File: config.mk
export PLATFORM = asap7
export DESIGN_NAME = mem_port_arbiter
export DESIGN_NICKNAME = d
export VERILOG_FILES = /design/src/rtl/mem_port_arbiter.sv
export SDC_FILE = /design/constraint.sdc
export NUM_CORES = 1
export LEC_CHECK = 0
export BUFFER_PORTS_ARGS = -buffer_cell BUFx2_ASAP7_75t_R
export CAP_MARGIN = 15
export CORE_MARGIN = 3
export CORE_UTILIZATION = 30
export CORNER = TC
export CTS_CLUSTER_SIZE = 10
export DETAILED_ROUTE_END_ITERATION = 12
export SETUP_SLACK_MARGIN = 50.0
export SLEW_MARGIN = 20
export SYNTH_ARGS = -nofsm -noshare
export SYNTH_HDL_FRONTEND = slang
export SYNTH_SLANG_ARGS = --single-unit
File: constraint.sdc
# times in ps, capacitances in fF
create_clock -name clk -period 340 [get_ports clk]
set_input_delay 51 -clock clk [delete_from_list [all_inputs] [get_ports clk]]
set_output_delay 51 -clock clk [all_outputs]
set_load 10 [all_outputs]
File: src/rtl/mem_port_arbiter.sv
// ============================================================================
// mem_port_arbiter: round-robin share of one single-port memory between the
// Y86 fetch and data requesters, with registered one-cycle ready pulses.
// Revision: 1.0
// ============================================================================
`default_nettype none

module mem_port_arbiter #(
  parameter int ADDR_W = 16,
  parameter int DATA_W = 64
) (
  input  logic              clk,
  input  logic              resetn,
  input  logic              i_req,
  input  logic [ADDR_W-1:0] i_addr,
  output logic              i_ready,
  output logic [DATA_W-1:0] i_rdata,
  input  logic              d_req,
  input  logic              d_we,
  input  logic [ADDR_W-1:0] d_addr,
  input  logic [DATA_W-1:0] d_wdata,
  output logic              d_ready,
  output logic [DATA_W-1:0] d_rdata,
  output logic              mem_req,
  output logic              mem_we,
  output logic [ADDR_W-1:0] mem_addr,
  output logic [DATA_W-1:0] mem_wdata,
  input  logic              mem_ack,
  input  logic [DATA_W-1:0] mem_rdata
);

  typedef enum logic [2:0] {
    S_IDLE   = 3'd0,
    S_BUSY_I = 3'd1,
    S_BUSY_D = 3'd2,
    S_DONE_I = 3'd3,
    S_DONE_D = 3'd4
  } state_t;

  state_t              state_q;
  logic                last_d_q;
  logic                mem_req_q;
  logic                mem_we_q;
  logic [ADDR_W-1:0]   mem_addr_q;
  logic [DATA_W-1:0]   mem_wdata_q;
  logic                i_ready_q;
  logic                d_ready_q;
  logic [DATA_W-1:0]   i_rdata_q;
  logic [DATA_W-1:0]   d_rdata_q;

  logic pick_i;
  logic pick_d;

  // On a tie the port that did not win last time is served.
  assign pick_i = i_req && (!d_req || last_d_q);
  assign pick_d = d_req && !pick_i;

  always_ff @(posedge clk or negedge resetn) begin
    if (!resetn) begin
      state_q     <= S_IDLE;
      last_d_q    <= 1'b1;
      mem_req_q   <= 1'b0;
      mem_we_q    <= 1'b0;
      mem_addr_q  <= '0;
      mem_wdata_q <= '0;
      i_ready_q   <= 1'b0;
      d_ready_q   <= 1'b0;
      i_rdata_q   <= '0;
      d_rdata_q   <= '0;
    end else begin
      case (state_q)
        S_IDLE: begin
          i_ready_q <= 1'b0;
          d_ready_q <= 1'b0;
          if (pick_i) begin
            mem_req_q   <= 1'b1;
            mem_we_q    <= 1'b0;
            mem_addr_q  <= i_addr;
            mem_wdata_q <= '0;
            last_d_q    <= 1'b0;
            state_q     <= S_BUSY_I;
          end else if (pick_d) begin
            mem_req_q   <= 1'b1;
            mem_we_q    <= d_we;
            mem_addr_q  <= d_addr;
            mem_wdata_q <= d_wdata;
            last_d_q    <= 1'b1;
            state_q     <= S_BUSY_D;
          end else begin
            mem_req_q <= 1'b0;
          end
        end
        S_BUSY_I: begin
          if (mem_ack) begin
            mem_req_q <= 1'b0;
            i_rdata_q <= mem_rdata;
            i_ready_q <= 1'b1;
            state_q   <= S_DONE_I;
          end
        end
        S_BUSY_D: begin
          if (mem_ack) begin
            mem_req_q <= 1'b0;
            if (!mem_we_q) begin
              d_rdata_q <= mem_rdata;
            end
            d_ready_q <= 1'b1;
            state_q   <= S_DONE_D;
          end
        end
        S_DONE_I: begin
          i_ready_q <= 1'b0;
          state_q   <= S_IDLE;
        end
        S_DONE_D: begin
          d_ready_q <= 1'b0;
          state_q   <= S_IDLE;
        end
        default: begin
          mem_req_q <= 1'b0;
          i_ready_q <= 1'b0;
          d_ready_q <= 1'b0;
          state_q   <= S_IDLE;
        end
      endcase
    end
  end

  assign mem_req   = mem_req_q;
  assign mem_we    = mem_we_q;
  assign mem_addr  = mem_addr_q;
  assign mem_wdata = mem_wdata_q;
  assign i_ready   = i_ready_q;
  assign d_ready   = d_ready_q;
  assign i_rdata   = i_rdata_q;
  assign d_rdata   = d_rdata_q;

endmodule

`default_nettype wire

Yosys cells after proc, flatten, opt, wreduce, memory -nomap -nowiden
Cells that the tools add are included.
{"block": "word_totals", "out_inout_bits": 212, "romBits": 0, "mem_count": 0, "ff_bits": 216, "latchBits": 0, "word_cells": 60, "ram_bits": 0, "in_bits": 166}
{"block": "classes", "n_mul": 0, "eq_ne": 8, "n_reduce_logical": 18, "div": 0, "n_lt_le_gt_ge": 0, "bitwise_logic": 4, "addsub": 0, "muxes": 20, "n_shift": 0}
{"cell": "2-to-1 mux 64 bit", "n": 2}
{"cell": "2-to-1 mux 16 bit", "n": 2}
{"cell": "2-to-1 mux 3 bit", "n": 4}
{"cell": "AND reduction 2 bit", "n": 5}
{"cell": "one-hot mux 3 bit (3 select lines)", "n": 1}
{"cell": "2-to-1 mux 1 bit", "n": 8}
{"cell": "OR reduction 2 bit", "n": 4}
{"cell": "== test 3 x 2 -> 1 bit, second input constant", "n": 2}
{"cell": "AND reduction 3 bit", "n": 2}
{"cell": "inequality test 2 bit, second input constant", "n": 2}
{"cell": "NOT 1 bit", "n": 4}
{"cell": "one-hot mux 1 bit (2 select lines)", "n": 2}
{"cell": "== test 3 x 1 -> 1 bit, second input constant", "n": 1}
{"cell": "== test 3 bit, second input constant", "n": 1}
{"cell": "zero test 3 bit", "n": 1}
{"cell": "inequality test 3 bit, second input constant", "n": 1}
{"cell": "one-hot mux 1 bit (3 select lines)", "n": 1}
{"cell": "logical AND 1 bit", "n": 2}
{"cell": "zero test 1 bit", "n": 2}
{"cell": "inequality test 2 x 1 -> 1 bit, second input constant", "n": 1}
{"cell": "nonzero test 2 bit", "n": 1}
{"cell": "logical OR 1 bit", "n": 1}

Depth between registers and ports, before layout
Gate-level depths: netlist of the first run.
{"block": "logic_depth", "word_depth": 8, "mapped_depth": 6, "depth_no_buf": 3}

Least setup slack after synthesis of the first run
Ideal clock, no wire load.
{"block": "synth_timing", "path_type": "register -> register", "start": "register mem_we_q (netlist: mem_we)", "end": "register d_rdata_q[10] (netlist: d_rdata[10])", "t_required_ps": 331.3, "arrival_ps": 227.8, "path_stages_with_launch": 6, "path_buffers": 2, "setup_ps": 8.7, "setup_slack_ps": 103.5, "synth_period_minus_slack_ps": 236.5, "path_cell_list": "DFFASRHQNx1 > INVx1 > OR5x1 > BUFx6f > BUFx6f > AO21x2"}
{"block": "synth_via", "elab_chain_len": 2}
{"item": "from (decl)", "line": "43", "rtl": "logic mem_we_q;"}
{"item": "from (signal assigned)", "line": "84", "rtl": "mem_we_q <= d_we;"}
{"item": "NOT 1 bit (no line)"}
{"item": "AND reduction 3 bit (no line)"}
{"item": "to (signal assigned)", "line": "105", "rtl": "d_rdata_q <= mem_rdata;"}
{"item": "to (decl)", "line": "49", "rtl": "logic [DATA_W-1:0] d_rdata_q;"}
Every way passes these cells.
A chain may end at the register's enable or synchronous reset.

Worst setup path in the final report of the first run
{"block": "layout_timing", "start": "register state_q[1]", "end": "register i_rdata_q[46] (netlist: i_rdata[46])"}
{"block": "layout_via", "elab_chain_len": 2}
{"item": "from (decl)", "line": "40", "rtl": "state_t state_q;"}
{"item": "from (signal assigned)", "line": "60", "rtl": "state_q <= S_IDLE;"}
{"item": "from (signal assigned)", "line": "81", "rtl": "state_q <= S_BUSY_I;"}
{"item": "from (signal assigned)", "line": "88", "rtl": "state_q <= S_BUSY_D;"}
{"item": "== test 3 x 1 -> 1 bit", "line": "71", "rtl": "case (state_q)"}
{"item": "AND reduction 2 bit (no line)"}
{"item": "to (signal assigned)", "line": "96", "rtl": "i_rdata_q <= mem_rdata;"}
{"item": "to (decl)", "line": "48", "rtl": "logic [DATA_W-1:0] i_rdata_q;"}
Every way passes these cells.

==> flow_summary.ini, run 1 <==
[critical_path]
crit_path_start = state_q[1]
critPathMaxFanout = 18
worstSetupPathType = flop to flop
endpoint = i_rdata[46]
cp.arrival_ps = 357
cpMaxStageDelayCell = DFFASRHQNx1
reg2reg_from = state_q[1]
crit_family = simple AND/OR/NAND/NOR gates
reg2reg_setup_slack_ps = 50
timing.rr.end = i_rdata[46]
reg2reg_depth = 4
endpoint_kind = flop
path_depth = 4
required_ps = 407
critPathBufInv = 1
cp_slowest_stage_delay_ps = 85
crit_chain = AND2x2 -> BUFx3 -> AND4x1 -> AO21x2
cp-start-kind = flop

[cells_and_area]
multi_input_area_um2 = 44.2
n_antenna_cell = 0
fillCellCount = 2279
drive_gt1_share_pct = 46.5
fin_nets = 1895
final-instance-count-excl-fill = 1888
post-route-util_pct = 43.5
area_growth_pct = 42.0
regArea_um2 = 81.9
finalInstanceArea_um2 = 206

[yosys]
synth_area_um2 = 145
yosys.area.top_type = DFFASRHQNx1
synthSimpleGateAreaFrac_pct = 11.3
yosys_warnings = 1
synth_comb_area_leader = compound AO/OA/AOI/OAI gates
synth_compound_gate_area_share_pct = 19.0
synth-seq-area-share_pct = 56.5
synth_cell_types = 30
async_reset_ff_share_pct = 100
netlist_instances = 940
synthAdderAreaFrac_pct = 0.0906
syn_area_per_cell_um2 = 0.154
yosys-top-cells-count = 216 x DFFASRHQNx1, 213 x INVx1, 129 x AND4x1
synth_top_area_share_pct = 56.5
yosys-top-cells-area = DFFASRHQNx1 57%, AND4x1 9.1%, INVx1 6.4%, AO21x2 6.2%, AO32x1 5.3%
synthFlopType = DFFASRHQNx1
synth_xor_xnor_area_share_pct = 0.111
synth-seq-cells = 216
synth_most_common_cell = DFFASRHQNx1

[sta]
fmax_mhz = 3450
fin_crit_sh_pct = 85.2
hold_violations = 0
setup_tns_ps = 0
slew_viol_final = 0
rsz0062_at_grt = yes
setup_ws_ps = 50.4
fin_crit_ps = 290
setup_violations = 0
hold-worst-slack_ps = 4.75
tightestPinTransition_ps = 217
slew_headroom_pct = 32.2
clock_skew_ps = 7.09

[outcome]
status = finished, final reports clean

[placed_design]
io_buffers = 377
dpl_cell_area_um2 = 181
hpwl_um = 3810
globalplace.congestion = 0.555
dpl.cell_count = 1630
dp_slack_ps = 61.3

[pwr]
irDropWorstVdd_uv = 10300
p_leak_nw = 142
p_per_area_mw_per_mm2 = 24900
power.total_mw = 5.13

[clock_tree]
cts.htree.levels = 1
clock-root-buffer = BUFx8
clk_pin_slew_worst_paths_ps = 11
ctsLongestPathBuffers = 3
clock_latency_ps = 90
cts-buffers-inserted = 25
cts_tree = done
cts_sinks = 216

[floorplanning]
rows = 80
die-area_um2 = 783
ioPinCount = 378
core_region_area_um2 = 474
die_y_um = 28.0
die_w_um = 28.0
initial_core_util_pct = 30.6

[grt]
grt_pass1_wl_um = 7640
grt_overflow = 0
grt_pass1_vias = 11700
grtUsageTotal_pct = 7.81
grt_max_degree = 83

[routing]
wl_um = 5390
vias = 13100
antenna_left = 0
drtIter0Drc = 480
wl_per_cell_um = 2.85
vias_per_cell = 6.92
drt_drc_violations_left = 0
first_pass_iters = 4

[run]
max-cap-violations = 0

[worst_hold_path]
hold_class = input pin to flop
==> layout by cell type, fill, tap and decap left out, drive strengths merged <==
cell       instances
AND4             129
OR3                2
INV              218
DFFASRHQN        216
MAJ                1
OR2                2
OR4                1
OA31              16
OR5                1
AO21             147
TIEHI            216
AND2               3
AOI21              1
AO32              66
NAND3              1
BUF              664
OA211              1
AND3              20
XOR2               1
NAND2              3
OA21              19
==> power by group <==
group	switching (mW)	internal, mW
combinational	2.16	0.889
sequential	0.107	1.20
clock	0.301	0.470
==> worst reg2reg max path, delay by kind of cell, from the launching register on <==
| kind | cells | stage delay [ps] |
|---|---|---|
| and+or+nand+nor | 2 | 106 |
| buffers and inverters | 1 | 58 |
| AOI/OAI and AO/OA | 1 | 18 |
| DFF | 1 | 85 |
==> timing repair <==
action / CTS / global route
endpoints found under the setup margin: 0 / 90
hold buffers: 225 / 4
gates resized for setup: 0 / 9
setup buffers: 0 / 3
endpoints found under the hold margin: 263 / 4
==> worst min-delay path by stage <==
stage                      from             to  slack [ps]  depth (start not counted)
floorplan                resetn       last_d_q          24                          0
global placement         resetn    d_rdata[21]          65                          1
detailed placement       resetn    d_rdata[20]          64                          1
CTS                 d_wdata[24]  mem_wdata[24]         0.1                          3
global route               d_we         mem_we        -0.3                          3
finish                     d_we         mem_we           5                          3
==> logic make-up (layout without fill, tap and decap cells) <==
kind of cell / Yosys count / after routing
AO/OA/AOI/OAI: 250 / 250
XOR/XNOR: 1 / 1
adder cells (fa/ha/maj): 1 / 1
buffers and inverters: 309 / 882
flip-flops: 216 / 216
other: 1 / 216
AND/OR/NAND/NOR: 162 / 162
==> sequential cells by signal, indices dropped and copies added, names as in the netlist <==
signal,flops
d_rdata,64
i_rdata,64
mem_wdata,64
mem_addr,16
state_q,3
d_ready,1
i_ready,1
last_d_q,1
mem_req,1
mem_we,1
==> final cells by class <==
type | count | area share (%)
Sequential cell | 216 | 39.8
Timing Repair Buffer | 639 | 23.5
Multi-Input combinational cell | 414 | 21.5
Inverter | 217 | 4.66
Tie cell | 216 | 4.59
Clock buffer | 25 | 3.68
Tap cell | 160 | 2.27
Clock inverter | 1 | 0.0354
==> routing by layer <==
layer / part of all wire, % / up-vias / track usage [%] / routed length (µm)
M1: - / 4555 / - / -
M2: 34 / 7069 / 16.5 / 1840
M3: 40 / 1245 / 13.4 / 2180
M4: 20 / 188 / 6.40 / 1070
M5: 5.6 / 2 / 2.54 / 301
M6: 0 / 0 / 0 / 0
M7: 0 / - / 0 / 0
Power figures use the tool's default switching activity.
==> run 2, diff against run 1 <==
--- a/config.mk
+++ b/config.mk
@@ -12,6 +12,7 @@
 export CORNER = TC
 export CTS_CLUSTER_SIZE = 10
 export DETAILED_ROUTE_END_ITERATION = 12
+export PLACE_DENSITY = 0.49
 export SETUP_SLACK_MARGIN = 50.0
 export SLEW_MARGIN = 20
 export SYNTH_ARGS = -nofsm -noshare
==> constraint.sdc (replaced) <==
# times in ps, capacitances in fF
create_clock -name clk -period 340 [get_ports clk]
set_input_delay 17 -clock clk [delete_from_list [all_inputs] [get_ports clk]]
set_output_delay 17 -clock clk [all_outputs]
set_load 10 [all_outputs]
==> run 2 against run 1 <==
  * Combinational power is 7.5% higher
  * Clock-buffer cell count is the same
  * Non-clock buffer count is 385 higher
  * Global-route usage rose by 0.14 points
  * Worst setup slack worse by 9.8 ps
  * Via count is 12% higher
  * Cell area rose by 14%
  * Fmax is 3.3% lower
  * Die area unchanged
  * Routed wire length increased by 6.4%
  * Clock skew is 2.5 ps higher
  * Critical path type unchanged
  * Largest cell class unchanged
==> flow_summary.ini, run 2 (synthesized netlist as in run 1, its figures left out) <==
[cells_and_area]
fillCellCount = 2406
drive_gt1_share_pct = 56.2
n_antenna_cell = 0
regArea_um2 = 81.9
multi_input_area_um2 = 44.1
fin_nets = 2280
layout_commonest_cell = BUFx2
final_cell_mix = 987 x BUFx2, 216 x DFFASRHQNx1, 216 x TIEHIx1
area_growth_pct = 61.6

[sta]
setup_tns_ps = 0
clock_skew_ps = 9.58
setup_violations = 0
slew_viol_final = 0
tightestPinTransition_ps = 218
fin_crit_sh_pct = 88.1
hold-worst-slack_ps = 4.74
fmax_mhz = 3340
fin_crit_ps = 299
setup_ws_ps = 40.6
hold_violations = 0
slew_headroom_pct = 31.9
rsz0062_at_grt = no

[placed_design]
dp_slack_ps = 76.4
hpwl_um = 3780
io_buffers = 377
globalplace.congestion = 0.539

[routing]
antenna_left = 0
vias = 14600
drtIter0Drc = 281
wl_per_cell_um = 2.52
first_pass_iters = 4
drt_drc_violations_left = 0
wl_um = 5730
vias_per_cell = 6.42

[floorplanning]
initial_core_util_pct = 30.6
die_y_um = 28.0
ioPinCount = 378
die_w_um = 28.0
die-area_um2 = 783
core_region_area_um2 = 474
rows = 80

[critical_path]
reg2reg_from = state_q[1]
reg2reg_setup_slack_ps = 41
cp-start-kind = flop
endpoint_kind = flop
reg2reg_depth = 6
worstSetupPathType = flop to flop
endpoint = d_rdata[25]
critPathMaxFanout = 65
required_ps = 410
timing.rr.end = d_rdata[25]
cp.arrival_ps = 369
crit_path_start = state_q[1]

[clock_tree]
ctsLongestPathBuffers = 3
cts.htree.levels = 1
cts-buffers-inserted = 25
cts_tree = done
clock_latency_ps = 95
cts_sinks = 216
clock-root-buffer = BUFx8
clk_pin_slew_worst_paths_ps = 11

[grt]
grt_pass1_wl_um = 7780
grtUsageTotal_pct = 7.95
grt_pass1_vias = 12100
grt_overflow = 0
grt_max_degree = 67

[pwr]
p_per_area_mw_per_mm2 = 22900
p_leak_nw = 173
irDropWorstVdd_uv = 11800

[outcome]
status = finished, final reports clean

[worst_hold_path]
holdPathStages = 3
hold_class = input pin to flop

[run]
max-cap-violations = 0
run 2: worst min path at each step:
stage | startpoint | endpoint
after detailed placement | resetn | i_rdata[19]
final | mem_ack | state_q[2]
after global placement | resetn | i_rdata[19]
after CTS | mem_rdata[20] | d_rdata[20]
after global routing | mem_ack | state_q[2]
after floorplan | resetn | last_d_q
run 2: critical path, cell delays in order (launching register included):
cell         delay [ps]
DFFASRHQNx1          64
BUFx6f               25
INVx2                 9
BUFx10               25
AND4x1               54
BUFx2                20
AO21x2               15
run 2: per-stage QoR:
step	util (%)	total power [mW]	cells	instance area [µm²]
finish	49.4	5.37	2274	234
global route	49.4	5.53	2274	234
CTS	44.9	5.29	1988	213
detailed placement	38.1	4.31	1627	181
global placement	38.1	4.31	1627	181
floorplan	-	3.73	1155	154
run 2: layout make-up:
cell class              instances  area share, %
repair buffers               1024           32.7
tie cells                     216           4.04
multi-input cells             414           18.9
clock inverters                 2         0.0934
well taps                     160           1.99
flip-flops and latches        216           35.0
inverters                     217           4.10
clock buffers                  25           3.24
run 2: what timing repair did:
item,CTS,global route
setup buffers,0,7
hold buffers,334,278
hold endpoints to repair,307,165
endpoints found under the setup margin,0,45
run 2: metal layers:
metal	GRT usage (%)	vias up	routed length, µm
M6	0	0	0
M4	6.19	221	985
M2	16.5	7870	1990
M1	-	5326	-
M3	13.7	1177	2450
M5	3.10	0	306
M7	0	-	0
run 2: power breakdown:
part	switching, mW	internal [mW]	total (mW)
Clock	0.308	0.473	0.781
Sequential	0.104	1.20	1.31
Combinational	2.22	1.06	3.28
Total	2.63	2.74	5.37
==> run 3, diff against run 2 <==
--- a/config.mk
+++ b/config.mk
@@ -12,9 +12,9 @@
 export CORNER = TC
 export CTS_CLUSTER_SIZE = 10
 export DETAILED_ROUTE_END_ITERATION = 12
+export GPL_TIMING_DRIVEN = 0
 export PLACE_DENSITY = 0.49
 export SETUP_SLACK_MARGIN = 50.0
-export SLEW_MARGIN = 20
 export SYNTH_ARGS = -nofsm -noshare
 export SYNTH_HDL_FRONTEND = slang
 export SYNTH_SLANG_ARGS = --single-unit
==> run 3 against run 2 <==
  * Cell area rose by 2.5%
  * Clock skew rose by 0.74 ps
  * Worst hold slack got worse by 1.9 ps
  * Die area did not move
  * Critical endpoint is now mem_addr[11]
  * Register-to-register slack improved by 25 ps
==> flow_summary.ini, run 3 (synthesized netlist as in run 1, its figures left out) <==
[pwr]
irDropWorstVdd_uv = 11600
p_leak_nw = 182
p_per_area_mw_per_mm2 = 22900

[routing]
antenna_left = 0
wl_per_cell_um = 2.48
drt_drc_violations_left = 0
vias_per_cell = 6.23
vias = 14500
drtIter0Drc = 283
first_pass_iters = 4
wl_um = 5780

[grt]
grt_pass1_vias = 12600
grt_pass1_wl_um = 7990
grtUsageTotal_pct = 8.21
grt_max_degree = 70
grt_overflow = 0

[sta]
setup_violations = 0
fin_crit_ps = 275
clock_skew_ps = 10.3
setup_ws_ps = 65.3
hold_violations = 0
hold-worst-slack_ps = 2.80
slew_headroom_pct = 52.2
tightestPinTransition_ps = 153
rsz0062_at_grt = no
fin_crit_sh_pct = 80.8
slew_viol_final = 0
fmax_mhz = 3640

[critical_path]
crit_path_start = last_d_q
endpoint_kind = flop
required_ps = 418
worstSetupPathType = flop to flop
reg2reg_depth = 6
critPathMaxFanout = 10
reg2reg_setup_slack_ps = 65
cp-start-kind = flop
timing.rr.end = mem_addr[11]
cp.arrival_ps = 353
reg2reg_from = last_d_q
endpoint = mem_addr[11]

[floorplanning]
die_w_um = 28.0
initial_core_util_pct = 30.6
ioPinCount = 378
die_y_um = 28.0
rows = 80
core_region_area_um2 = 474
die-area_um2 = 783

[run]
max-cap-violations = 0

[clock_tree]
hold_buffers = 346
clock_latency_ps = 95
cts.htree.levels = 1
cts_sinks = 216
cts-buffers-inserted = 25
ctsLongestPathBuffers = 3
cts_resized = 0
clk_pin_slew_worst_paths_ps = 12
post-cts-setup-buffers = 0
clock-root-buffer = BUFx8
cts_tree = done

[placed_design]
io_buffers = 376
hpwl_um = 4140
dp_slack_ps = 89.2
globalplace.congestion = 0.547

[cells_and_area]
area_growth_pct = 65.6
fin_nets = 2338
final_cell_mix = 1030 x BUFx2, 216 x DFFASRHQNx1, 216 x TIEHIx1
drive_gt1_share_pct = 57.3
post-route-util_pct = 50.7
layout_commonest_cell = BUFx2
n_antenna_cell = 0

[worst_hold_path]
hold_class = input pin to flop

[outcome]
status = finished, final reports clean
run 3: changes by cell type in the layout (fill, tap and decap cells not counted), moves of 2 or more:
cell,delta
BUFx10,-3
BUFx4f,+13
BUFx3,-4
BUFx6f,+9
BUFx2,+43
BUFx4,-2
BUFx24,+3
run 3: through the flow:
step           TNS, ps  power (mW)  area [µm²]  std cells
2_1_floorplan        0        3.73         154       1155
3_3_place_gp    -18424        4.44         186       1691
3_5_place_dp         0        4.45         188       1694
4_1_cts              0        5.43         221       2066
5_1_grt              0        5.67         240       2331
6_report             0        5.48         240       2331
run 3: final cells by class:
class	instances	area, µm²
well taps	160	4.67
clock buffers	25	7.58
clock inverters	1	0.0729
inverters	217	9.58
multi-input cells	414	44.1
flip-flops and latches	216	81.9
plain buffers	92	9.21
repair buffers	990	73.3
fillers	2413	234
tie cells	216	9.45
run 3: worst min-delay path by stage:
stage,end,cells past startpoint,start
6_report,mem_wdata[47],5,d_wdata[47]
5_1_grt,i_rdata[56],5,mem_rdata[56]
4_1_cts,i_rdata[63],3,mem_rdata[63]
3_5_place_dp,i_rdata[22],1,resetn
3_3_place_gp,mem_wdata[24],2,d_wdata[24]
2_1_floorplan,last_d_q,0,resetn
run 3: metal layers:
metal  GRT usage (%)  vias to the layer above  routed length, µm
M4              6.50                      220                984
M6                 0                        0                  4
M1                 -                     5441                  -
M2              16.6                     7854               1980
M7                 0                        -                  0
M5              3.17                        2                370
M3              14.5                     1010               2440
run 3: power breakdown:
part | switching (mW) | total [mW] | internal (mW)
Clock | 0.302 | 0.772 | 0.470
Sequential | 0.0997 | 1.30 | 1.21
Combinational | 2.25 | 3.41 | 1.16
run 3: critical path, cell delays in order (launching register included):
cell         delay [ps]
DFFASRHQNx1          71
NAND2x1              49
BUFx2                46
AND3x1               29
BUFx2                19
OA31x2               25
BUFx2                17
